--- src/rtl/serial_controller.sv ---
// ---------------------------------------------------------------------------
// serial_controller
//
// UART responder for the CPU's serial I/O window. Transmit bytes are queued
// in a 4-entry FIFO and serialised onto txd (8N1, LSB first). Receive bytes
// are deserialised from rxd into a one-byte holding register with valid and
// overrun flags. Register reads return data combinationally in the same cycle.
//
// Register map (addr[3:0]):
//   0x8 DATA    write: push TX byte   read: {24'b0, rx_byte}, clears valid/overrun
//   0xC STATUS  read-only: bit0 TX FIFO not full, bit1 RX valid, bit2 RX overrun
//   other       reads 0, writes ignored
//
// Ports:
//   clk    in   rising-edge clock
//   rst    in   synchronous active-high reset
//   mode   in   [3:0] access request, 0 = none, mode[3] = 1 write / 0 read
//   addr   in   [31:0] offset within the window, only [3:0] decoded
//   wdata  in   [31:0] write data, only [7:0] used
//   rdata  out  [31:0] combinational read data
//   txd    out  UART transmit line, idle high, registered
//   rxd    in   UART receive line, asynchronous to clk
// ---------------------------------------------------------------------------
module serial_controller #(
   parameter int CLK_FREQ = 50_000_000,
   parameter int BAUD     = 115200
) (
   input  logic        clk,
   input  logic        rst,
   input  logic [3:0]  mode,
   input  logic [31:0] addr,
   input  logic [31:0] wdata,
   output logic [31:0] rdata,
   output logic        txd,
   input  logic        rxd
);

   localparam int DIV = CLK_FREQ / BAUD;
   localparam int CW  = $clog2(DIV);
   localparam logic [CW-1:0] BIT_RELOAD  = CW'(DIV - 1);
   localparam logic [CW-1:0] HALF_RELOAD = CW'(DIV / 2 - 1);
   localparam logic [CW-1:0] CNT_ONE     = CW'(1);

   typedef enum logic [1:0] {S_IDLE, S_START, S_DATA, S_STOP} uart_state_e;

   // ---------------- bus decode ----------------
   logic access, wr_acc, rd_acc, sel_data, sel_status;
   logic push, pop, data_rd, rx_load;
   logic unused_bits;

   assign access      = (mode != 4'b0000);
   assign wr_acc      = access & mode[3];
   assign rd_acc      = access & ~mode[3];
   assign sel_data    = (addr[3:0] == 4'h8);
   assign sel_status  = (addr[3:0] == 4'hC);
   assign unused_bits = ^{addr[31:4], wdata[31:8]};

   // ---------------- state ----------------
   logic [7:0]  fifo_mem_q [4];
   logic [1:0]  wr_ptr_q, wr_ptr_d, rd_ptr_q, rd_ptr_d;
   logic [2:0]  fifo_cnt_q, fifo_cnt_d;
   logic        fifo_full;

   uart_state_e tx_state_q, tx_state_d;
   logic [CW-1:0] tx_cnt_q, tx_cnt_d;
   logic [2:0]  tx_idx_q, tx_idx_d;
   logic [7:0]  tx_shift_q, tx_shift_d;
   logic        txd_q, txd_d;

   logic [1:0]  rx_sync_q;
   logic        rx_s;
   uart_state_e rx_state_q, rx_state_d;
   logic [CW-1:0] rx_cnt_q, rx_cnt_d;
   logic [2:0]  rx_idx_q, rx_idx_d;
   logic [7:0]  rx_shift_q, rx_shift_d;
   logic [7:0]  rx_byte_q, rx_byte_d;
   logic        rx_valid_q, rx_valid_d;
   logic        rx_ovr_q, rx_ovr_d;

   assign fifo_full = (fifo_cnt_q == 3'd4);
   assign push      = wr_acc & sel_data & ~fifo_full;   // full-FIFO writes are dropped
   assign data_rd   = rd_acc & sel_data;
   assign rx_s      = rx_sync_q[1];
   assign txd       = txd_q;

   // ---------------- read mux ----------------
   always_comb begin
      rdata = '0;
      if (rd_acc) begin
         if (sel_data)        rdata = {24'b0, rx_byte_q};
         else if (sel_status) rdata = {29'b0, rx_ovr_q, rx_valid_q, ~fifo_full};
      end
   end

   // ---------------- TX FIFO pointers ----------------
   always_comb begin
      wr_ptr_d   = wr_ptr_q + 2'(push);
      rd_ptr_d   = rd_ptr_q + 2'(pop);
      fifo_cnt_d = fifo_cnt_q;
      case ({push, pop})
         2'b10:   fifo_cnt_d = fifo_cnt_q + 3'd1;
         2'b01:   fifo_cnt_d = fifo_cnt_q - 3'd1;
         default: fifo_cnt_d = fifo_cnt_q;
      endcase
   end

   // NOTE: FIFO storage has no reset; validity is tracked by the pointers and
   // count, so clearing those is enough and the array maps to plain RAM/flops.
   always_ff @(posedge clk) begin
      if (push) fifo_mem_q[wr_ptr_q] <= wdata[7:0];
   end

   // ---------------- TX FSM ----------------
   // NOTE: every combinational output gets a default first, so no path can
   // leave a signal unassigned and infer a latch.
   always_comb begin
      tx_state_d = tx_state_q;
      tx_cnt_d   = tx_cnt_q;
      tx_idx_d   = tx_idx_q;
      tx_shift_d = tx_shift_q;
      pop        = 1'b0;
      case (tx_state_q)
         S_IDLE: begin
            if (fifo_cnt_q != 3'd0) begin
               pop        = 1'b1;
               tx_shift_d = fifo_mem_q[rd_ptr_q];
               tx_cnt_d   = BIT_RELOAD;
               tx_state_d = S_START;
            end
         end
         S_START: begin
            if (tx_cnt_q == '0) begin
               tx_cnt_d   = BIT_RELOAD;
               tx_idx_d   = 3'd0;
               tx_state_d = S_DATA;
            end else tx_cnt_d = tx_cnt_q - CNT_ONE;
         end
         S_DATA: begin
            if (tx_cnt_q == '0) begin
               tx_cnt_d = BIT_RELOAD;
               if (tx_idx_q == 3'd7) tx_state_d = S_STOP;
               else                  tx_idx_d   = tx_idx_q + 3'd1;
            end else tx_cnt_d = tx_cnt_q - CNT_ONE;
         end
         S_STOP: begin
            if (tx_cnt_q == '0) tx_state_d = S_IDLE;
            else                tx_cnt_d   = tx_cnt_q - CNT_ONE;
         end
         default: tx_state_d = S_IDLE;
      endcase
   end

   // Line level follows the current state; registering it delays the whole
   // waveform by one cycle without changing any bit duration.
   always_comb begin
      txd_d = 1'b1;
      case (tx_state_q)
         S_START: txd_d = 1'b0;
         S_DATA:  txd_d = tx_shift_q[tx_idx_q];
         default: txd_d = 1'b1;
      endcase
   end

   // ---------------- RX FSM ----------------
   always_comb begin
      rx_state_d = rx_state_q;
      rx_cnt_d   = rx_cnt_q;
      rx_idx_d   = rx_idx_q;
      rx_shift_d = rx_shift_q;
      rx_load    = 1'b0;
      case (rx_state_q)
         S_IDLE: begin
            if (!rx_s) begin
               rx_cnt_d   = HALF_RELOAD;
               rx_state_d = S_START;
            end
         end
         S_START: begin
            // Mid-start-bit re-check rejects short glitches.
            if (rx_cnt_q == '0) begin
               if (rx_s) rx_state_d = S_IDLE;
               else begin
                  rx_cnt_d   = BIT_RELOAD;
                  rx_idx_d   = 3'd0;
                  rx_state_d = S_DATA;
               end
            end else rx_cnt_d = rx_cnt_q - CNT_ONE;
         end
         S_DATA: begin
            if (rx_cnt_q == '0) begin
               rx_shift_d = {rx_s, rx_shift_q[7:1]};
               rx_cnt_d   = BIT_RELOAD;
               if (rx_idx_q == 3'd7) rx_state_d = S_STOP;
               else                  rx_idx_d   = rx_idx_q + 3'd1;
            end else rx_cnt_d = rx_cnt_q - CNT_ONE;
         end
         S_STOP: begin
            if (rx_cnt_q == '0) begin
               rx_load    = rx_s;        // framing error discards the byte
               rx_state_d = S_IDLE;
            end else rx_cnt_d = rx_cnt_q - CNT_ONE;
         end
         default: rx_state_d = S_IDLE;
      endcase
   end

   // Holding register: a load beats a same-edge DATA read.
   always_comb begin
      rx_byte_d  = rx_byte_q;
      rx_valid_d = rx_valid_q;
      rx_ovr_d   = rx_ovr_q;
      if (rx_load) begin
         rx_byte_d  = rx_shift_q;
         rx_valid_d = 1'b1;
         rx_ovr_d   = rx_ovr_q | rx_valid_q;
      end else if (data_rd) begin
         rx_valid_d = 1'b0;
         rx_ovr_d   = 1'b0;
      end
   end

   // ---------------- state registers ----------------
   // NOTE: sequential state uses non-blocking assignments so every register
   // samples pre-edge values regardless of statement order.
   always_ff @(posedge clk) begin
      if (rst) begin
         wr_ptr_q   <= 2'd0;
         rd_ptr_q   <= 2'd0;
         fifo_cnt_q <= 3'd0;
         tx_state_q <= S_IDLE;
         tx_cnt_q   <= '0;
         tx_idx_q   <= 3'd0;
         tx_shift_q <= 8'd0;
         txd_q      <= 1'b1;
         rx_sync_q  <= 2'b11;
         rx_state_q <= S_IDLE;
         rx_cnt_q   <= '0;
         rx_idx_q   <= 3'd0;
         rx_shift_q <= 8'd0;
         rx_byte_q  <= 8'd0;
         rx_valid_q <= 1'b0;
         rx_ovr_q   <= 1'b0;
      end else begin
         wr_ptr_q   <= wr_ptr_d;
         rd_ptr_q   <= rd_ptr_d;
         fifo_cnt_q <= fifo_cnt_d;
         tx_state_q <= tx_state_d;
         tx_cnt_q   <= tx_cnt_d;
         tx_idx_q   <= tx_idx_d;
         tx_shift_q <= tx_shift_d;
         txd_q      <= txd_d;
         rx_sync_q  <= {rx_sync_q[0], rxd};
         rx_state_q <= rx_state_d;
         rx_cnt_q   <= rx_cnt_d;
         rx_idx_q   <= rx_idx_d;
         rx_shift_q <= rx_shift_d;
         rx_byte_q  <= rx_byte_d;
         rx_valid_q <= rx_valid_d;
         rx_ovr_q   <= rx_ovr_d;
      end
   end

endmodule

--- config.mk ---
export PLATFORM = asap7
export DESIGN_NAME = serial_controller
export DESIGN_NICKNAME = d
export VERILOG_FILES = /design/src/rtl/serial_controller.sv
export SDC_FILE = /design/constraint.sdc
export NUM_CORES = 1
export LEC_CHECK = 0
export ABC_AREA = 1
export BUFFER_PORTS_ARGS = -buffer_cell BUFx4_ASAP7_75t_R
export CAP_MARGIN = 5
export CORE_MARGIN = 0.5
export CORE_UTILIZATION = 60
export CORNER = TC
export CTS_CLUSTER_SIZE = 28
export DETAILED_ROUTE_END_ITERATION = 10
export PLACE_DENSITY = 0.86
export SKIP_CTS_REPAIR_TIMING = 1
export SLEW_MARGIN = 20
export SYNTH_ARGS = -nofsm -noshare
export SYNTH_HDL_FRONTEND = slang
export SYNTH_SLANG_ARGS = --single-unit
export TNS_END_PERCENT = 50
--- constraint.sdc ---
# times in ps, capacitances in fF
create_clock -name clk -period 520 [get_ports clk]
set_clock_uncertainty 5 [all_clocks]
set_input_delay 26 -clock clk [delete_from_list [all_inputs] [get_ports clk]]
set_output_delay 26 -clock clk [all_outputs]
set_load 2 [all_outputs]
--- asap7_excerpts/config.mk ---
# Some lines of asap7/config.mk
# A value set with ?= is a default, which the design's own settings replace.
export DONT_USE_CELLS          = *x1p*_ASAP7* *xp*_ASAP7*
export DONT_USE_CELLS          += SDF* ICG*
export IO_PLACER_H             ?= M4
export IO_PLACER_V             ?= M5
export MIN_ROUTING_LAYER       ?= M2
export MIN_CLK_ROUTING_LAYER   ?= M4
export MAX_ROUTING_LAYER       ?= M7
--- asap7_excerpts/tech.lef ---
# Some lines of asap7/lef/asap7_tech_1x_201209.lef
LAYER M1
  TYPE ROUTING ;
  DIRECTION VERTICAL ;
  PITCH 0.036 ;
  WIDTH 0.018 ;
END M1
LAYER M2
  TYPE ROUTING ;
  DIRECTION HORIZONTAL ;
  WIDTH 0.018 ;
  PITCH 0.045 0.036 ;
END M2
LAYER M3
  TYPE ROUTING ;
  DIRECTION VERTICAL ;
  PITCH 0.036 ;
  WIDTH 0.018 ;
END M3
LAYER M4
  TYPE ROUTING ;
  DIRECTION HORIZONTAL ;
  PITCH 0.048 ;
  WIDTH 0.024 ;
END M4
LAYER M5
  TYPE ROUTING ;
  DIRECTION VERTICAL ;
  PITCH 0.048 ;
  WIDTH 0.024 ;
END M5
LAYER M6
  TYPE ROUTING ;
  DIRECTION HORIZONTAL ;
  PITCH 0.064 ;
  WIDTH 0.032 ;
END M6
LAYER M7
  TYPE ROUTING ;
  DIRECTION VERTICAL ;
  PITCH 0.064 ;
  WIDTH 0.032 ;
  TYPE ROUTING ;
  DIRECTION VERTICAL ;
END M7
# Some lines of asap7/lef/asap7sc7p5t_28_R_1x_220121a.lef
SITE asap7sc7p5t
  CLASS CORE ;
  SIZE 0.054 BY 0.270 ;
END asap7sc7p5t
--- asap7_excerpts/setRC.tcl ---
# Some lines of asap7/setRC.tcl
# Resistance in kohm and capacitance in fF, per um of wire. Final timing uses extracted values instead.
set_layer_rc -layer M2 -resistance 4.62311E-02 -capacitance 1.84542E-01
set_layer_rc -layer M3 -resistance 3.63251E-02 -capacitance 1.53955E-01
set_layer_rc -layer M4 -resistance 2.03083E-02 -capacitance 1.89434E-01
set_layer_rc -layer M5 -resistance 1.93005E-02 -capacitance 1.71593E-01
set_layer_rc -layer M6 -resistance 1.18619E-02 -capacitance 1.76146E-01
set_layer_rc -layer M7 -resistance 1.25311E-02 -capacitance 1.47030E-01
set_wire_rc -signal -resistance 3.23151E-02 -capacitance 1.73323E-01
set_wire_rc -clock -resistance 5.13971E-02 -capacitance 1.44549E-01
--- asap7_excerpts/cells.lib ---
/* An excerpt, not the whole library; the values are those that the flow read. It holds, for a
   selection of cell families, the type with the most total area after synthesis of the first run.
   It also covers part of the worst setup path after layout of the first run. Some of that path's
   arcs have their delay table, with only the index points near the path's slews and loads. Further
   tables are examples, with their first few index points only. Units and nominal conditions, the
   same in each file, are given once. Everything else is left out. */
/* asap7/lib/NLDM/asap7sc7p5t_AO_RVT_TT_nldm_211120.lib.gz */
library (asap7sc7p5t_AO_RVT_TT_nldm_211120) {
  delay_model : table_lookup;
  capacitive_load_unit (1,ff);
  leakage_power_unit : "1pW";
  time_unit : "1ps";
  voltage_unit : "1V";
  nom_temperature : 25;
  nom_voltage : 0.7;
  operating_conditions (PVT_0P7V_25C) {
    process : 1;
    temperature : 25;
    voltage : 0.7;
  }
  lu_table_template (delay_template_7x7_x1) {
    variable_1 : input_net_transition;
    variable_2 : total_output_net_capacitance;
  }
  cell (AOI21x1_ASAP7_75t_R) {
    area : 0.11664;
    leakage_power () {
      value : 126.959;
    }
    pin (Y) {
      direction : output;
      function : "(!A1 * !B) + (!A2 * !B)";
      max_capacitance : 23.04;
      timing () {
        related_pin : "A2";
        timing_sense : negative_unate;
        timing_type : combinational;
        cell_fall (delay_template_7x7_x1) {
          index_1 ("40, 80, 160, 320");
          index_2 ("5.76, 11.52");
          values ( \
            "30.7354, 47.1422", \
            "38.5339, 56.5924", \
            "50.07, 71.9554", \
            "65.4933, 93.9671" \
          );
        }
      }
    }
    pin (A1) {
      direction : input;
      capacitance : 1.11252;
      rise_capacitance : 1.09883;
      fall_capacitance : 1.11252;
    }
    pin (A2) {
      direction : input;
      capacitance : 0.963289;
      rise_capacitance : 0.963289;
      fall_capacitance : 0.962465;
    }
    pin (B) {
      direction : input;
      capacitance : 1.13437;
      rise_capacitance : 1.13437;
      fall_capacitance : 1.1324;
    }
  }
}
/* asap7/lib/NLDM/asap7sc7p5t_OA_RVT_TT_nldm_211120.lib.gz */
library (asap7sc7p5t_OA_RVT_TT_nldm_211120) {
  cell (OAI21x1_ASAP7_75t_R) {
    area : 0.11664;
    leakage_power () {
      value : 140.085;
    }
    pin (Y) {
      direction : output;
      function : "(!A1 * !A2) + (!B)";
      max_capacitance : 46.08;
    }
    pin (A1) {
      direction : input;
      capacitance : 1.1124;
      rise_capacitance : 1.1124;
      fall_capacitance : 1.09705;
    }
    pin (A2) {
      direction : input;
      capacitance : 0.952497;
      rise_capacitance : 0.952497;
      fall_capacitance : 0.952422;
    }
    pin (B) {
      direction : input;
      capacitance : 1.25069;
      rise_capacitance : 1.24855;
      fall_capacitance : 1.25069;
    }
  }
}
/* asap7/lib/NLDM/asap7sc7p5t_SEQ_RVT_TT_nldm_220123.lib */
library (asap7sc7p5t_SEQ_RVT_TT_nldm_220123) {
  lu_table_template (delay_template_7x7) {
    variable_1 : input_net_transition;
    variable_2 : total_output_net_capacitance;
  }
  power_lut_template (passive_power_template_7x1) {
    variable_1 : input_transition_time;
  }
  cell (DFFHQNx1_ASAP7_75t_R) {
    area : 0.2916;
    leakage_power () {
      value : 229.737;
    }
    pin (QN) {
      direction : output;
      function : "IQN";
      max_capacitance : 46.08;
      timing () {
        related_pin : "CLK";
        timing_sense : non_unate;
        timing_type : rising_edge;
        cell_fall (delay_template_7x7) {
          index_1 ("10, 20, 40, 80");
          index_2 ("5.76, 11.52");
          values ( \
            "73.1098, 93.7363", \
            "76.3841, 97.0178", \
            "82.014, 102.663", \
            "89.7627, 110.403" \
          );
        }
      }
    }
    pin (CLK) {
      direction : input;
      capacitance : 0.474736;
      rise_capacitance : 0.474467;
      fall_capacitance : 0.474736;
      internal_power () {
        when : "(!D * !QN)";
        fall_power (passive_power_template_7x1) {
          index_1 ("5, 10");
          values ( \
            "0.573837, 0.570405" \
          );
        }
      }
    }
    pin (D) {
      direction : input;
      capacitance : 0.558822;
      rise_capacitance : 0.558822;
      fall_capacitance : 0.555706;
    }
    ff (IQN,IQNN) {
      clocked_on : "CLK";
      next_state : "!D";
    }
  }
}
/* asap7/lib/NLDM/asap7sc7p5t_SIMPLE_RVT_TT_nldm_211120.lib.gz */
library (asap7sc7p5t_SIMPLE_RVT_TT_nldm_211120) {
  lu_table_template (delay_template_7x7_x1) {
    variable_1 : input_net_transition;
    variable_2 : total_output_net_capacitance;
  }
  cell (NAND2x1_ASAP7_75t_R) {
    area : 0.08748;
    leakage_power () {
      value : 91.2355;
    }
    pin (Y) {
      direction : output;
      function : "(!A) + (!B)";
      max_capacitance : 46.08;
    }
    pin (A) {
      direction : input;
      capacitance : 0.990183;
      rise_capacitance : 0.990183;
      fall_capacitance : 0.953971;
    }
    pin (B) {
      direction : input;
      capacitance : 0.990331;
      rise_capacitance : 0.988843;
      fall_capacitance : 0.990331;
    }
  }
  cell (NAND2x2_ASAP7_75t_R) {
    area : 0.1458;
    pin (Y) {
      direction : output;
      function : "(!A) + (!B)";
      max_capacitance : 92.16;
      timing () {
        related_pin : "A";
        timing_sense : negative_unate;
        timing_type : combinational;
        cell_rise (delay_template_7x7_x1) {
          index_1 ("20, 40, 80, 160");
          index_2 ("1.44, 2.88, 5.76");
          values ( \
            "15.6461, 18.69, 24.5359", \
            "21.1904, 25.2834, 32.0861", \
            "28.903, 34.6813, 43.8463", \
            "40.2223, 47.9293, 60.3941" \
          );
        }
      }
    }
    pin (A) {
      direction : input;
      capacitance : 1.92205;
      rise_capacitance : 1.92205;
      fall_capacitance : 1.84754;
    }
    pin (B) {
      direction : input;
      capacitance : 2.03952;
      rise_capacitance : 2.03814;
      fall_capacitance : 2.03952;
    }
  }
  cell (NAND3x1_ASAP7_75t_R) {
    area : 0.16038;
    pin (Y) {
      direction : output;
      function : "(!A) + (!B) + (!C)";
      max_capacitance : 46.08;
      timing () {
        related_pin : "A";
        timing_sense : negative_unate;
        timing_type : combinational;
        cell_rise (delay_template_7x7_x1) {
          index_1 ("20, 40");
          index_2 ("11.52, 23.04, 46.08");
          values ( \
            "58.6012, 104.261, 195.142", \
            "65.9822, 111.641, 202.353" \
          );
        }
      }
    }
    pin (A) {
      direction : input;
      capacitance : 1.29358;
      rise_capacitance : 1.29249;
      fall_capacitance : 1.29358;
    }
    pin (B) {
      direction : input;
      capacitance : 1.26033;
      rise_capacitance : 1.26033;
      fall_capacitance : 1.20717;
    }
    pin (C) {
      direction : input;
      capacitance : 1.208;
      rise_capacitance : 1.208;
      fall_capacitance : 1.14982;
    }
  }
  cell (NOR2x1_ASAP7_75t_R) {
    area : 0.08748;
    pin (Y) {
      direction : output;
      function : "(!A * !B)";
      max_capacitance : 46.08;
      timing () {
        related_pin : "B";
        timing_sense : negative_unate;
        timing_type : combinational;
        cell_rise (delay_template_7x7_x1) {
          index_1 ("5, 10, 20");
          index_2 ("0.72, 1.44");
          values ( \
            "8.21993, 11.1629", \
            "9.71345, 12.7294", \
            "12.2779, 15.8252" \
          );
        }
      }
    }
    pin (A) {
      direction : input;
      capacitance : 1.00136;
      rise_capacitance : 0.963743;
      fall_capacitance : 1.00136;
    }
    pin (B) {
      direction : input;
      capacitance : 1.01718;
      rise_capacitance : 1.01718;
      fall_capacitance : 1.01471;
    }
  }
}
======== Word level (Yosys, flattened, before mapping) ========
Memory sizes are Yosys's and may differ from the RTL's. A register that Yosys moved wholly into a read port is not among the register bits.
Cells that the tools add are included.
Widths: inputs -> output; s select.
word-level totals
  register bits after elaboration ......... 56
  memory bits (writable) .................. 32
  bits of input ports ..................... 71
  logic and storage cells ................. 129
  memories kept ........................... 1
memories
  name        words  width  read ports  clocked after Yosys merged registers in  write ports  RTL line  source
  fifo_mem_q  4      8      1           1                                        1            59        logic [7:0] fifo_mem_q [4];
operators by class
  $add $sub $neg .......................... 8
  order comparisons ....................... 1
  equal/unequal tests ..................... 29
  muxes and demuxes ....................... 48
  bitwise operators ....................... 8
  reductions and logical operators ........ 19
operator list
  kind                 count
  $mux 9               8
  $pmux 9 s4           1
  $ne 2x2->1 const B   15
  $pmux 9 s3           1
  $mux 3               8
  $mux 2               11
  $logic_not 9->1      2
  $pmux 3 s2           3
  $sub 9x1->9 const B  2
  $mux 8               2
  $pmux 2 s4           2
  $reduce_and 5->1     3
  $eq 2x2->1 const B   5
  $mux 1               10
  $add 3x1->3 const B  3
  $eq 3x3->1 const B   3
  $eq 4x4->1 const B   2
  $reduce_bool 2->1    4
  $eq 2x1->1 const B   3
  $reduce_and 2->1     3
  $and 1x1->1          5
  $add 2x1->2          2
  $logic_not 2->1      2
  $lt 3x4->1 const B   1
  11 further kinds     12

======== Depth between registers and ports, before layout ========
Gate-level depths: netlist of the first run.
  depth in word-level cells ............... 6
  mapped depth ............................ 9
  depth with buffers taken out ............ 8

======== Least setup slack after synthesis of the first run ========
Ideal clock, no wire load.
  path kind ............................... register to register
  start point ............................. register tx_cnt_q[0]
  end point ............................... register tx_cnt_q[4]
  setup time .............................. 21.5 ps
  data arrival time ....................... 243.0 ps
  data required time ...................... 493.5 ps
  path slack .............................. 250.5 ps
  cell stages (with the launch flop) ...... 8
  clock period less this slack ............ 269.5 ps
  cells stage by stage .................... DFFHQNx1 > NAND2x2 > NOR2x2 > NAND2x2 > NOR2x2 > AOI21x1 > OAI21x1 > AOI21x1
between the ends
  longest elaborated chain between the ends .. 3
  elaborated cells on any way between the ends .. 7
  classes of those cells .................. add/sub (1); eq/ne (1); mux (3); reduce/logical (2)
RTL lines
  what                                                   RTL line  source
  start, declared                                        65        logic [CW-1:0] tx_cnt_q, tx_cnt_d;
  start signal, assigned                                 248       tx_cnt_q <= tx_cnt_d;
  $sub 9x1->9 / $logic_not 9->1 (equally long branches)  --
  $mux 9, or another cell as far along                   132, 139
  $pmux 9 s3 / $reduce_and 2->1 (equally long branches)  --
Several ways; a longest one is shown, not always the timed one. The select of a mux whose other input is x is not followed.
A chain may end at the register's enable or synchronous reset.

======== Worst setup path after layout of the first run ========
  start point ............................. register rx_cnt_q[0]
  end point ............................... register rx_cnt_q[6]
between the ends
  longest elaborated chain between the ends .. 3
  elaborated cells on any way between the ends .. 9
  classes of those cells .................. add/sub (1); eq/ne (2); mux (4); reduce/logical (2)
RTL lines
  what                                                   RTL line  source
  start, declared                                        73        logic [CW-1:0] rx_cnt_q, rx_cnt_d;
  start signal, assigned                                 254       rx_cnt_q <= rx_cnt_d;
  $sub 9x1->9 / $logic_not 9->1 (equally long branches)  --
  $mux 9, or another cell as far along                   198       if (rx_cnt_q == '0) begin
  $pmux 9 s4 / $reduce_and 3->1 (equally long branches)  --
Several ways; a longest one is shown, not always the timed one. The select of a mux whose other input is x is not followed.

======== Use of the excerpt's cells after synthesis of the first run ========
cells by type
  cell type                      count  area of all instances (um^2)
  DFFHQNx1                       96     27.994
  OAI21x1                        60     6.998
  AOI21x1                        57     6.648
  NAND2x1                        68     5.949
  NOR2x1                         39     3.412
  NAND3x1                        7      1.123
  NAND2x2                        7      1.021
  types not in the excerpt (26)  264    23.736
  all cells                      598    76.880

======== Worst setup path after layout of the first run, arc by arc ========
Loads are pin plus wire capacitance. Wire resistance can move a delay away from a plain table lookup.
launch
  path kind ............................... register to register
  launch clock arrival .................... 65.0 ps
arc by arc
  cell type  timing arc  edge in and out  input wire delay (ps)  slew at the input (ps)  fanout  load (fF)  arc delay (ps)
  DFFHQNx1   CLK->QN     rise->fall       0.0                    27.6                    5       6.07       79.4
  NAND2x2    A->Y        fall->rise       0.7                    56.8                    4       4.47       33.3
  NOR2x2     A->Y        rise->fall       0.8                    37.1                    5       6.11       27.3
  NAND3x1    A->Y        fall->rise       0.9                    31.6                    20      16.00      79.0
  AOI21x1    A2->Y       rise->fall       2.2                    159.8                   9       8.99       61.3
  AO21x1     A1->Y       fall->fall       2.5                    86.1                    1       1.40       41.2
  NOR2x1     B->Y        fall->rise       0.2                    16.6                    1       0.66       11.1
end of the path
  data arrival time ....................... 404.8 ps
  data required time ...................... 567.9 ps
  path slack .............................. 163.1 ps

==> results.txt, run 1 <==
The tools report the number of max-slew violations in the final report as 0. The run gives 6.55 mV as the worst vdd rail ir drop. The tools report the number of hold violations in the final report as 0. The combined buffer and inverter count along the critical path came out at 0. Based on the critical path, the design can be clocked at up to 2800 MHz. Power spread over the standard cell area amounts to 11,000 nW/um^2. Measured against its own limit, the worst slew margin works out to 31.3%.

The logs give 0 for the final routed DRC violation total and 104 for the I/O pin count. On the critical path the largest part of the delay comes from simple AND/OR/NAND/NOR gates. STA puts the critical path data arrival time at 405 ps. The kind of launch point of the worst setup path was a flip-flop. Of all nets on the critical path, the largest fanout is 20. The site row count is 41, and the count of H-tree levels built during CTS is 3. The amount of wire on M3 after detailed routing was 583 um; the setup TNS was 0 ps.

Synthesis instantiated 33 different standard cells from the library. The placed wire-length estimate after detailed placement is 820 um, and the count of nets after finishing is 701. Walking the worst path, the cells encountered are NAND2x2 > NOR2x2 > NAND3x1 > AOI21x1 > AO21x1 > NOR2x1.

After filler insertion, the fill cell instance count of the layout stands at 635. The first-pass GRT wire length came out at 1960 um. Largest net degree at the start of global routing: 49.

From synthesis to final layout, the design area changed by 6.96%. After global routing the overflow that remains totals 0. Instance area at placement: 78.8 sq um.

The tools report the count of yosys warnings during synthesis as 1. The via count came out at 4,850. The final cell area excluding filler cells is 82.2 sq um, and the CTS clock-pin slew for the worst setup and hold paths is 28 ps. The critical path capture point type was a flip-flop. The tools report the TritonCTS sink count as 96.

The run gives 2 as the buffer levels on the longest clock path. In the detailed route, the total length drawn on M4 is 74 um. The number of global-route vias before repair is 4,614, and the routed length per placed instance is 1.61 um. The routability congestion estimate came out at 0.520.

The share of the cycle needed by the critical path after routing was 68.6%. Using the TritonRoute via totals, the vias-per-cell ratio works out to 6.76. The root buffer cell chosen for the clock tree is BUFx4_ASAP7_75t_R.

The insertion delay of the later-clocked pin in the worst-skew pair was 66 ps. Global routing consumed, over all layers together, 9.78% of the routing resources. In the final layout, the share of cells above drive strength 1 is 20.2%. Number of violations of the max-capacitance limit: 0.

The worst hold slack was 14.3 ps. Once the floorplan was initialized, standard cells occupied 61.8% of the core. The cell area that synthesis handed to floorplanning was 76.9 sq um. The tools report the number of diodes added for antenna fixing as 0.

The run gives 2 as the number of optimization iterations in the first detailed-route pass. The run finished with clean final reports. Flip-flop cell with the highest count after synthesis: DFFHQNx1_ASAP7_75t_R. In the synthesized netlist, the number of instances is 598.

TritonCTS built the clock tree. The die is 12.3 um tall. The synthesized area per cell works out to 0.129 sq um.

The number of buffers inserted by port buffering is 27. The final layout contains routed wiring with a total length of 1160 um. The floorplan step defined a die boundary enclosing 152 sq um. For this run, the slowest stage of the critical path takes 79 ps. The number of DRC violations after detailed-routing iteration 0 was 79. Leakage power total: 70.4 nW. Class of the worst hold path: in -> reg. Among all stages on the critical path, the largest delay is contributed by DFFHQNx1_ASAP7_75t_R. Clock period minus worst slack: 357 ps. The tools report the setup-violating endpoint count in the final report as 0. By startpoint and endpoint, the worst setup path is classified as reg -> reg.

The die is 12.3 um wide. Counting the buffers created by CTS gives 9. Area of the placeable core: 124 sq um.

The run gives 568 ps as the endpoint required time on the critical path. For the pin with the worst max-slew slack, the measured transition is 220 ps. After synthesis, flip-flops and latches occupy 36.4% of the total area.

Counting flops with an async set or reset pin after synthesis yields a share of 0%. The detail route stage leaves a number of antenna-violating nets equal to 0. After detailed routing, the wire length on M2 is 466 um. Flip-flop and latch count after synthesis: 96. Setup repair after global routing left no endpoint under its margin.
-- kinds of logic (layout without fill, tap and decap cells) --
family,after synthesis,count (layout),share of synthesized area (%)
AOI/OAI and AO/OA,203,203,29.1
xor gates and xnor gates,10,10,2.09
buffers and inverters,103,117,8.86
DFF,96,96,36.4
other,1,24,0.0569
and+or+nand+nor,185,185,23.5
-- where the power goes --
group	leakage [nW]	switching [mW]	internal, mW
clock network	2.58	0.0754	0.0666
registers	21.1	0.0440	0.285
logic	46.6	0.268	0.163
-- state kept, by name, summed over array words and instances, names as in the netlist, 2 cells and up --
register and cells:
fifo_mem_q 32, rx_cnt_q 9, tx_cnt_q 9, rx_byte_q 8
rx_shift_q 8, tx_shift_q 8, fifo_cnt_q 3, rx_idx_q 3
tx_idx_q 3, rd_ptr_q 2, rx_state_q 2, rx_sync_q 2
tx_state_q 2, wr_ptr_q 2
-- path summary, 6_finish.rpt --
| check | from | endpoint | slack (ps) | depth (start not counted) |
|---|---|---|---|---|
| worst max-delay path | rx_cnt_q[0] | rx_cnt_q[6] | 163 | 6 |
| worst min-delay path | rst | rx_shift_q[7] | 14 | 2 |
| worst max register to register | rx_cnt_q[0] | rx_cnt_q[6] | 163 | 6 |
| worst min register to register | rx_sync_q[0] | rx_sync_q[1] | 41 | 1 |
-- cells in the mapped netlist, types with 4 or more instances --
cell type	n	share of area, %
AND2x2_ASAP7_75t_R	13	1.5
AND3x1_ASAP7_75t_R	6	0.68
AO21x1_ASAP7_75t_R	61	6.9
AOI21x1_ASAP7_75t_R	57	8.6
AOI221x1_ASAP7_75t_R	6	1.6
BUFx2_ASAP7_75t_R	36	3.4
BUFx3_ASAP7_75t_R	5	0.57
BUFx6f_ASAP7_75t_R	4	0.76
DFFHQNx1_ASAP7_75t_R	96	36
INVx1_ASAP7_75t_R	51	2.9
NAND2x1_ASAP7_75t_R	68	7.7
NAND2x2_ASAP7_75t_R	7	1.3
NAND3x1_ASAP7_75t_R	7	1.5
NOR2x1_ASAP7_75t_R	39	4.4
NOR2x2_ASAP7_75t_R	13	2.5
OA21x2_ASAP7_75t_R	14	1.9
OAI21x1_ASAP7_75t_R	60	9.1
OR3x1_ASAP7_75t_R	25	2.8
XOR2x2_ASAP7_75t_R	7	1.5
-- metal layers --
metal / GRT usage [%] / share of wire [%]
M2: 22.6 / 40
M3: 20.1 / 50
M4: 2.07 / 6.4
M5: 3.09 / 2.8
M6: 0 / 0
M7: 0 / 0
-- layout make-up --
cell class	instances	area (sq um)	share of cell area, %
clock inverter	2	0.219	0.266
clock buffer	14	1.78	2.16
tap	82	2.39	2.91
multi-input combinational	398	42.0	51.1
inverter	54	2.55	3.10
timing repair buffer	47	4.21	5.12
sequential	96	28.0	34.0
tie	24	1.05	1.28
-- metrics by stage --
step | power [mW] | std cells | setup slack (ps) | util [%]
floorplan | 0.746 | 621 | 251 | -
global placement | 0.759 | 681 | 167 | 63.4
detailed placement | 0.767 | 681 | 158 | 63.4
CTS | 0.901 | 697 | 162 | 65.0
global route | 0.935 | 717 | 147 | 66.1
finish | 0.901 | 717 | 163 | 66.1
-- placed cells by master (no fill, tap or decap) --
master,netlist,layout
BUFx4_ASAP7_75t_R,0,36
BUFx10_ASAP7_75t_R,0,1
NOR2x1_ASAP7_75t_R,39,39
INVx8_ASAP7_75t_R,1,1
AO21x1_ASAP7_75t_R,61,61
TIELOx1_ASAP7_75t_R,1,24
OR3x1_ASAP7_75t_R,25,25
NAND2x2_ASAP7_75t_R,7,7
AOI21x1_ASAP7_75t_R,57,57
OA21x2_ASAP7_75t_R,14,14
NOR3x1_ASAP7_75t_R,1,1
INVx6_ASAP7_75t_R,0,1
INVx3_ASAP7_75t_R,1,1
NAND2x1_ASAP7_75t_R,68,68
NOR2x2_ASAP7_75t_R,13,13
AOI211x1_ASAP7_75t_R,1,1
BUFx2_ASAP7_75t_R,36,23
AND2x4_ASAP7_75t_R,2,2
INVx1_ASAP7_75t_R,51,51
DFFHQNx1_ASAP7_75t_R,96,96
XOR2x2_ASAP7_75t_R,7,7
AND2x2_ASAP7_75t_R,13,13
OAI22x1_ASAP7_75t_R,3,3
OAI21x1_ASAP7_75t_R,60,60
OR4x1_ASAP7_75t_R,2,2
BUFx24_ASAP7_75t_R,0,1
AND3x1_ASAP7_75t_R,6,6
OR2x2_ASAP7_75t_R,2,2
AOI221x1_ASAP7_75t_R,6,6
XNOR2x2_ASAP7_75t_R,3,3
INVx5_ASAP7_75t_R,1,2
NAND3x1_ASAP7_75t_R,7,7
AO21x2_ASAP7_75t_R,1,1
No activity file was read; power rests on OpenSTA's default activity.
==> inputs of run 2 (changes only) <==
Settings changed: ABC_AREA 1 to 0, CORE_UTILIZATION 60 to 57, PLACE_DENSITY 0.86 to 0.82.
Clock period 520 ps to 366 ps, I/O delays scaled along.
==> run 2 against run 1 <==
Die area fell by 0.29%; wire length rose by 1.6%; sequential share of layout area rose by 1.5 points; sequential power rose by 31%; final cell count fell by 2.4%; power rose by 12%; cell area fell by 4.2%; via count rose by 0.45%; synthesized cell count fell by 3.7%; combinational power fell by 11%; clock power rose by 39%.
==> results.txt, run 2 <==
The largest net degree at the start of global routing is 36. Setup violations remaining at the end of the flow were counted as 0. Global routing used 9.78% of the available tracks across all layers. In the layout the commonest cells are 96 x DFFHQNx1_ASAP7_75t_R, 81 x NAND2x1_ASAP7_75t_R, 62 x INVx1_ASAP7_75t_R, 54 x OA211x2_ASAP7_75t_R, 38 x OA21x2_ASAP7_75t_R. The class of the worst hold path is in -> reg. The run gives 376 ps as the critical path data arrival time. By area the synthesized netlist is led by DFFHQNx1_ASAP7_75t_R 38%, NAND2x1_ASAP7_75t_R 9.7%, OA211x2_ASAP7_75t_R 8.7%, OA21x2_ASAP7_75t_R 5.3%, BUFx2_ASAP7_75t_R 4.4%.

Number of hold violations in the final report: 0. 104 I/O pins were placed. The slew at the pin closest to its max-slew limit is 154 ps, and the buffer levels on the longest clock path is 2. Across all layers, the routed design uses 4,872 vias. In the final layout, the registers with the most flip-flops are fifo_mem_q (32), rx_cnt_q (9), tx_cnt_q (9).

Derived from the worst setup path, the maximum achievable clock frequency is 3050 MHz. The run gives 414 ps as the endpoint required time on the critical path. The vertical die dimension is 12.3 um, and the clock period minus worst slack is 327 ps. The tools report the die footprint as 151 sq um. The pre-antenna-repair detailed-routing pass consisted of 4 iterations.

After synthesis the netlist holds a flip-flop and latch count of 96. Global routing finished with a remaining overflow of 0. The run gives 9 as the number of CTS-inserted buffers. The tools report the cell at the root of the clock tree as BUFx4_ASAP7_75t_R.

Setup repair after global routing left no endpoint under its margin. The floorplan has 41 rows. At the end of routability-driven placement, the weighted congestion stood at 0.519.

The routed length per placed instance came out at 1.68 um. The worst setup path is of the reg -> reg kind. The worst setup path is captured at a flip-flop. The core region is 124 sq um.

Counting instances, the worst hold path has a depth of 4. Across the VDD grid, the largest voltage drop is 8.67 mV. Including well taps, the total number of placed cells is 662. By count the netlist is led by 96 x DFFHQNx1_ASAP7_75t_R, 81 x NAND2x1_ASAP7_75t_R, 62 x INVx1_ASAP7_75t_R, 54 x OA211x2_ASAP7_75t_R, 44 x BUFx2_ASAP7_75t_R. The path with the worst hold slack has its endpoint at fifo_mem_q[2][0]. The final routed DRC violation total is 0.

The repair_antennas step left the layout with diodes totalling 0. The first routing iteration left 106 violations. The first global-routing pass estimated 1950 um of wire.

Summing internal, switching and leakage power gives 1.01 mW. The register with the most flip-flops in the layout has 32 of them. Count of nets after finishing: 684. The most common cell after layout, fill and taps aside is DFFHQNx1_ASAP7_75t_R. The top cell type by total area after synthesis was DFFHQNx1_ASAP7_75t_R. The tools report the startpoint of the worst hold path as wdata[0]. The number of global-route vias before repair was 4,537.

TritonCTS built the clock tree. Of the cells placed in the final design, the portion with a size suffix greater than 1 is 35.4%. The flow ran to the end, and the final reports show no timing, DRC or antenna violations. The number of different library cells used by synthesis comes to 40. The run gives 52.0% as the tightest slew margin relative to the limit. After synthesis, the largest area contributor takes up 38.5% of total cell area.

The most used flip-flop cell after synthesis is DFFHQNx1_ASAP7_75t_R. The run gives 58.5% as the starting density of the core. Max-cap violations in this run came to 0. The power density of the placed cells is 12,800 nW/um^2. The final critical path takes up 89.5% of the cycle. Across all register-to-register paths, the minimum setup slack is 39 ps.

Relative to the synthesized area, the layout overhead comes to 8.25%. After legalization and detailed placement, the total HPWL measured 821 um. Number of max-slew violations in the final report: 0. The leakage power total is 72.3 nW, and the cell area after synthesis is 72.8 sq um. Count of H-tree levels built during CTS: 3.

After clock tree synthesis, the clock-pin slew on the worst setup and hold paths is 30 ps. The run gives 96 as the TritonCTS sink count. Each instance of the synthesized netlist takes up on average 0.126 sq um. For this run, asynchronously set or reset flops after synthesis account for 0%.

In this run the critical register-to-register path is captured at rx_byte_q[6]. The register with the highest flop count was fifo_mem_q. The tightest hold path in the finished design has a slack of 11.2 ps. In this run the worst path has a maximum fanout of 17. Once detail routing completed, the nets flagged for antenna violations numbered 0.

In this run the critical register-to-register path is launched from rx_cnt_q[1]. Excluding fillers, the count of instances in the completed layout stands at 700. For the worst flop-to-flop path, the logic depth is 5.

In this run the cell area measured after placement is 75.2 sq um. The run gives 1170 um as the post-detailed-routing wire length. Counting every instance in the synthesized netlist gives 576. The most used standard cell by instance count after synthesis is DFFHQNx1_ASAP7_75t_R.

After routing the design area is 78.8 sq um. During placement, the flow inserted port buffers numbering 27. The worst setup path is launched from a flip-flop. Setup total negative slack on the finished layout was measured at 0 ps. In this run the horizontal extent of the chip is 12.3 um. The tools report the count of yosys warnings during synthesis as 1. After synthesis, flip-flops and latches occupy 38.5% of the total area. The insertion delay of the later-clocked pin in the worst-skew pair came out at 67 ps. After detailed routing, the number of vias per cell comes to 6.96.
-- run 2: routing by layer --
metal	up-vias	GRT usage, %	routed length [um]
M6	0	0	0
M7	-	0	0
M5	0	3.72	30
M3	209	20.7	618
M2	2620	21.3	456
M1	1999	-	-
M4	44	1.86	68
-- run 2: through the flow --
stage | worst slack, ps | util, %
2_1_floorplan | 76.9 | -
3_3_place_gp | 49.9 | 60.5
3_5_place_dp | 42.8 | 60.5
4_1_cts | 40.8 | 62.1
5_1_grt | 27.6 | 63.4
6_report | 38.6 | 63.4
-- run 2: kinds of logic (layout without fill, tap and decap cells) --
| group | count (synthesis) | after routing | synth area share, % |
|---|---|---|---|
| AO/OA/AOI/OAI | 150 | 150 | 23.5 |
| XOR/XNOR | 8 | 8 | 1.76 |
| buffers and inverters | 121 | 140 | 10.5 |
| adder cells (fa/ha/maj) | 2 | 2 | 0.361 |
| AND/OR/NAND/NOR | 198 | 198 | 25.3 |
| flip-flops | 96 | 96 | 38.5 |
| other | 1 | 24 | 0.0601 |
-- run 2: cell type report --
type | count | area (sq um)
tap | 82 | 2.39
clock inverter | 4 | 0.408
inverter | 62 | 2.71
sequential | 96 | 28.0
fill | 633 | 45.5
clock buffer | 12 | 1.55
multi-input combinational | 358 | 37.1
tie | 24 | 1.05
timing repair buffer | 62 | 5.61
-- run 2: worst max path at each step --
stage	start	to	slack, ps	cells past startpoint
global placement	rx_cnt_q[1]	rx_byte_q[3]	50	5
finish	rx_cnt_q[1]	rx_byte_q[6]	39	5
CTS	rx_cnt_q[1]	rx_byte_q[6]	41	5
floorplan	fifo_cnt_q[0]	fifo_mem_q[1][6]	77	7
global route	rx_cnt_q[1]	rx_byte_q[7]	28	5
detailed placement	rx_cnt_q[1]	rx_byte_q[6]	43	5
-- run 2: where the power goes --
part           internal [mW]  switching (mW)  total [mW]  leakage [nW]
clock                 0.0860           0.111       0.197          2.51
sequential             0.389          0.0425       0.432          21.1
combinational          0.190           0.191       0.382          48.6
-- run 2: worst max-delay path: stages (launching register included) --
cell	delay, ps
DFFHQNx1_ASAP7_75t_R	73
AND4x2_ASAP7_75t_R	63
NAND2x2_ASAP7_75t_R	14
OR4x1_ASAP7_75t_R	90
NAND2x1_ASAP7_75t_R	29
OA211x2_ASAP7_75t_R	32
==> inputs of run 3 (changes only) <==
Settings changed: ABC_AREA 0 to 1, GPL_ROUTABILITY_DRIVEN from default to 0.
==> run 3 against run 2 <==
Register-to-register slack better by 17 ps; global-route usage down 0.32 points; critical endpoint is now rx_idx_q[1]; final cell count up 3.6%; utilization up 0.061 points; sequential share of layout area down 1.9 points; wire length down 1.4%; first-iteration DRC count down 60%.
==> results.txt, run 3 (synthesis results as in run 1) <==
The flow ran to the end, and the final reports show no timing, DRC or antenna violations. Across every metal layer, demand over resource in global routing totals 9.45%. The die footprint came out at 159 sq um. The library cells used most frequently in the layout, excluding fill and tap cells, are 96 x DFFHQNx1_ASAP7_75t_R, 68 x NAND2x1_ASAP7_75t_R, 61 x AO21x1_ASAP7_75t_R, 60 x OAI21x1_ASAP7_75t_R, 57 x AOI21x1_ASAP7_75t_R. In this run the tool buffered the top-level ports with 27 buffer cells. Among all stages on the critical path, the largest delay is contributed by DFFHQNx1_ASAP7_75t_R. The total grt overflow was 0; the critical path data arrival time was 359 ps. The library cell used most frequently in the layout, excluding fill and tap cells, is DFFHQNx1_ASAP7_75t_R. Adding up every negative setup slack in the final design gives 0 ps. The post-layout instance count excluding filler cells is 725, and the starting density of the core is 58.7%. 0 antenna diodes ended up in the layout. The class of the worst hold path was in -> reg. In the final layout, the registers with the most flip-flops are fifo_mem_q (32), rx_cnt_q (9), tx_cnt_q (9). The final routed DRC violation total is 0, and the worst setup timing slack at the placement stage is 57.5 ps.

Entering global routing, the biggest net connects 39 pins. Clock-pin slew was measured on the worst setup and hold paths at 28 ps. The count of nets left with antenna violations once routing finished came out at 0. Class of the most critical setup path: reg -> reg.

The detailed router finished its first iteration with 42 violations. The cell sitting at the root of the clock tree is a BUFx4_ASAP7_75t_R. The post-route netlist has 20.9% of its cells at a drive strength greater than 1.

The placed instance count came out at 689. For the number of hold violations in the final report, the log shows 0. For this design the static power due to leakage is 71.7 nW. The floorplan has 42 rows. I/O pin count: 104. The worst setup path startpoint was rx_state_q[0]. In this run the vertical extent of the chip is 12.6 um.

Max-cap violations in this run came to 0. The worst setup path is captured at a flip-flop. The logs give 96 for the TritonCTS sink count and 2010 um for the first-pass GRT wire length. The highest clock rate was 3220 MHz; the tightest slew margin relative to the limit was 48.3%.

Final worst-path setup slack: 55.2 ps. The routed length per placed instance was 1.60 um. The buffer levels on the longest clock path came out at 2.

The most prevalent standard cell on the critical path is NOR2x2_ASAP7_75t_R. Broken down by cell family, the worst path's largest delay share belongs to flip-flops. The post-detailed-routing wire length was 1160 um. The tools report the worst vdd rail ir drop as 5.63 mV. The clock period minus worst slack was 311 ps. In this run the worst path has a maximum fanout of 10. In this run the critical register-to-register path is launched from rx_state_q[0]. For the pin with the worst max-slew slack, the measured transition is 166 ps. The delay of the slowest cell on the worst path is 100 ps.

The first detailed-routing pass ran for 3 iterations. TritonCTS built the clock tree. The worst setup path is launched from a flip-flop. The number of buffers and inverters on the critical path is 2.

Once placement finished, the instance area stood at 79.4 sq um. Number of max-slew violations in the final report: 0. The final total power is 1.31 mW, and the placed wire-length estimate after detailed placement is 821 um. The worst hold slack was 7.96 ps; the area of the placeable core was 131 sq um. Summing all non-filler instances in the final layout gives an area of 83.1 sq um.

The floorplan step set the die width to 12.6 um. Power density of the placed cells: 15,700 nW/um^2. In the routed layout, each cell is associated on average with a via count of 6.67. The critical path goes through INVx8 > NOR2x2 > INVx5 > AO21x2 > NAND2x2 > OAI21x1 > AND2x2 > NOR2x2. For the number of CTS-inserted buffers, the log shows 9. Clock latency on the worst-skew pair, taken at its later pin, is 67 ps. For the via count, the log shows 4,833. Setup repair after global routing left no endpoint under its margin. In the final design database the tool counted 708 nets. The register with the highest flop count was fifo_mem_q. The area growth from synthesis to layout is 8.14%. Counting the fill cells in the layout gives 688.

The run gives 0 as the setup-violating endpoint count in the final report. The startpoint of the worst hold path is rxd. The flip-flop count of the largest register after layout is 32. The number of global-route vias before repair came out at 4,641.

The endpoint required time on the critical path came out at 415 ps. Share of the cycle needed by the critical path after routing: 84.9%. For the final core area utilization, the log shows 63.4%.

CTS built an H-tree with a depth of 3.
-- run 3: cell count changes in the layout (fill, tap and decap cells not counted), moves of 13 or more --
cell and change:
NOR2x2_ASAP7_75t_R +13, OA211x2_ASAP7_75t_R -54, NOR2x1_ASAP7_75t_R +17, OAI21x1_ASAP7_75t_R +53, OA21x2_ASAP7_75t_R -24, AOI21x1_ASAP7_75t_R +47
NAND2x1_ASAP7_75t_R -13, AO21x1_ASAP7_75t_R +42
-- run 3: routing by layer --
| layer | GRT usage, % | wire length, um |
|---|---|---|
| M7 | 0 | 0 |
| M6 | 0 | 0 |
| M5 | 1.85 | 19 |
| M4 | 3.23 | 77 |
| M3 | 18.9 | 581 |
| M2 | 22.0 | 478 |
-- run 3: final cells by class --
class,count,area (sq um),area share (%)
well taps,84,2.45,2.95
clock inverters,2,0.175,0.210
tie cells,24,1.05,1.26
flip-flops and latches,96,28.0,33.7
clock buffers,13,2.07,2.49
inverters,54,2.55,3.07
repair buffers,54,4.81,5.79
multi-input cells,398,42.0,50.6
-- run 3: report_power, final --
group / leakage [nW] / internal [mW] / switching (mW) / total, mW
Sequential: 21.1 / 0.405 / 0.0593 / 0.464
Combinational: 47.5 / 0.238 / 0.387 / 0.625
Clock: 3.09 / 0.116 / 0.105 / 0.220
-- run 3: final timing paths --
path,to,slack [ps],cells after the start
min reg2reg,rx_sync_q[1],38,1
max reg2reg,rx_idx_q[1],55,8
max,rx_idx_q[1],55,8
min,rx_sync_q[0],8,4
-- run 3: worst register-to-register path: stages, from the launching register on --
cell and delay (ps):
DFFHQNx1_ASAP7_75t_R 100, INVx8_ASAP7_75t_R 20, NOR2x2_ASAP7_75t_R 29, INVx5_ASAP7_75t_R 20, AO21x2_ASAP7_75t_R 40, NAND2x2_ASAP7_75t_R 15
OAI21x1_ASAP7_75t_R 26, AND2x2_ASAP7_75t_R 34, NOR2x2_ASAP7_75t_R 10
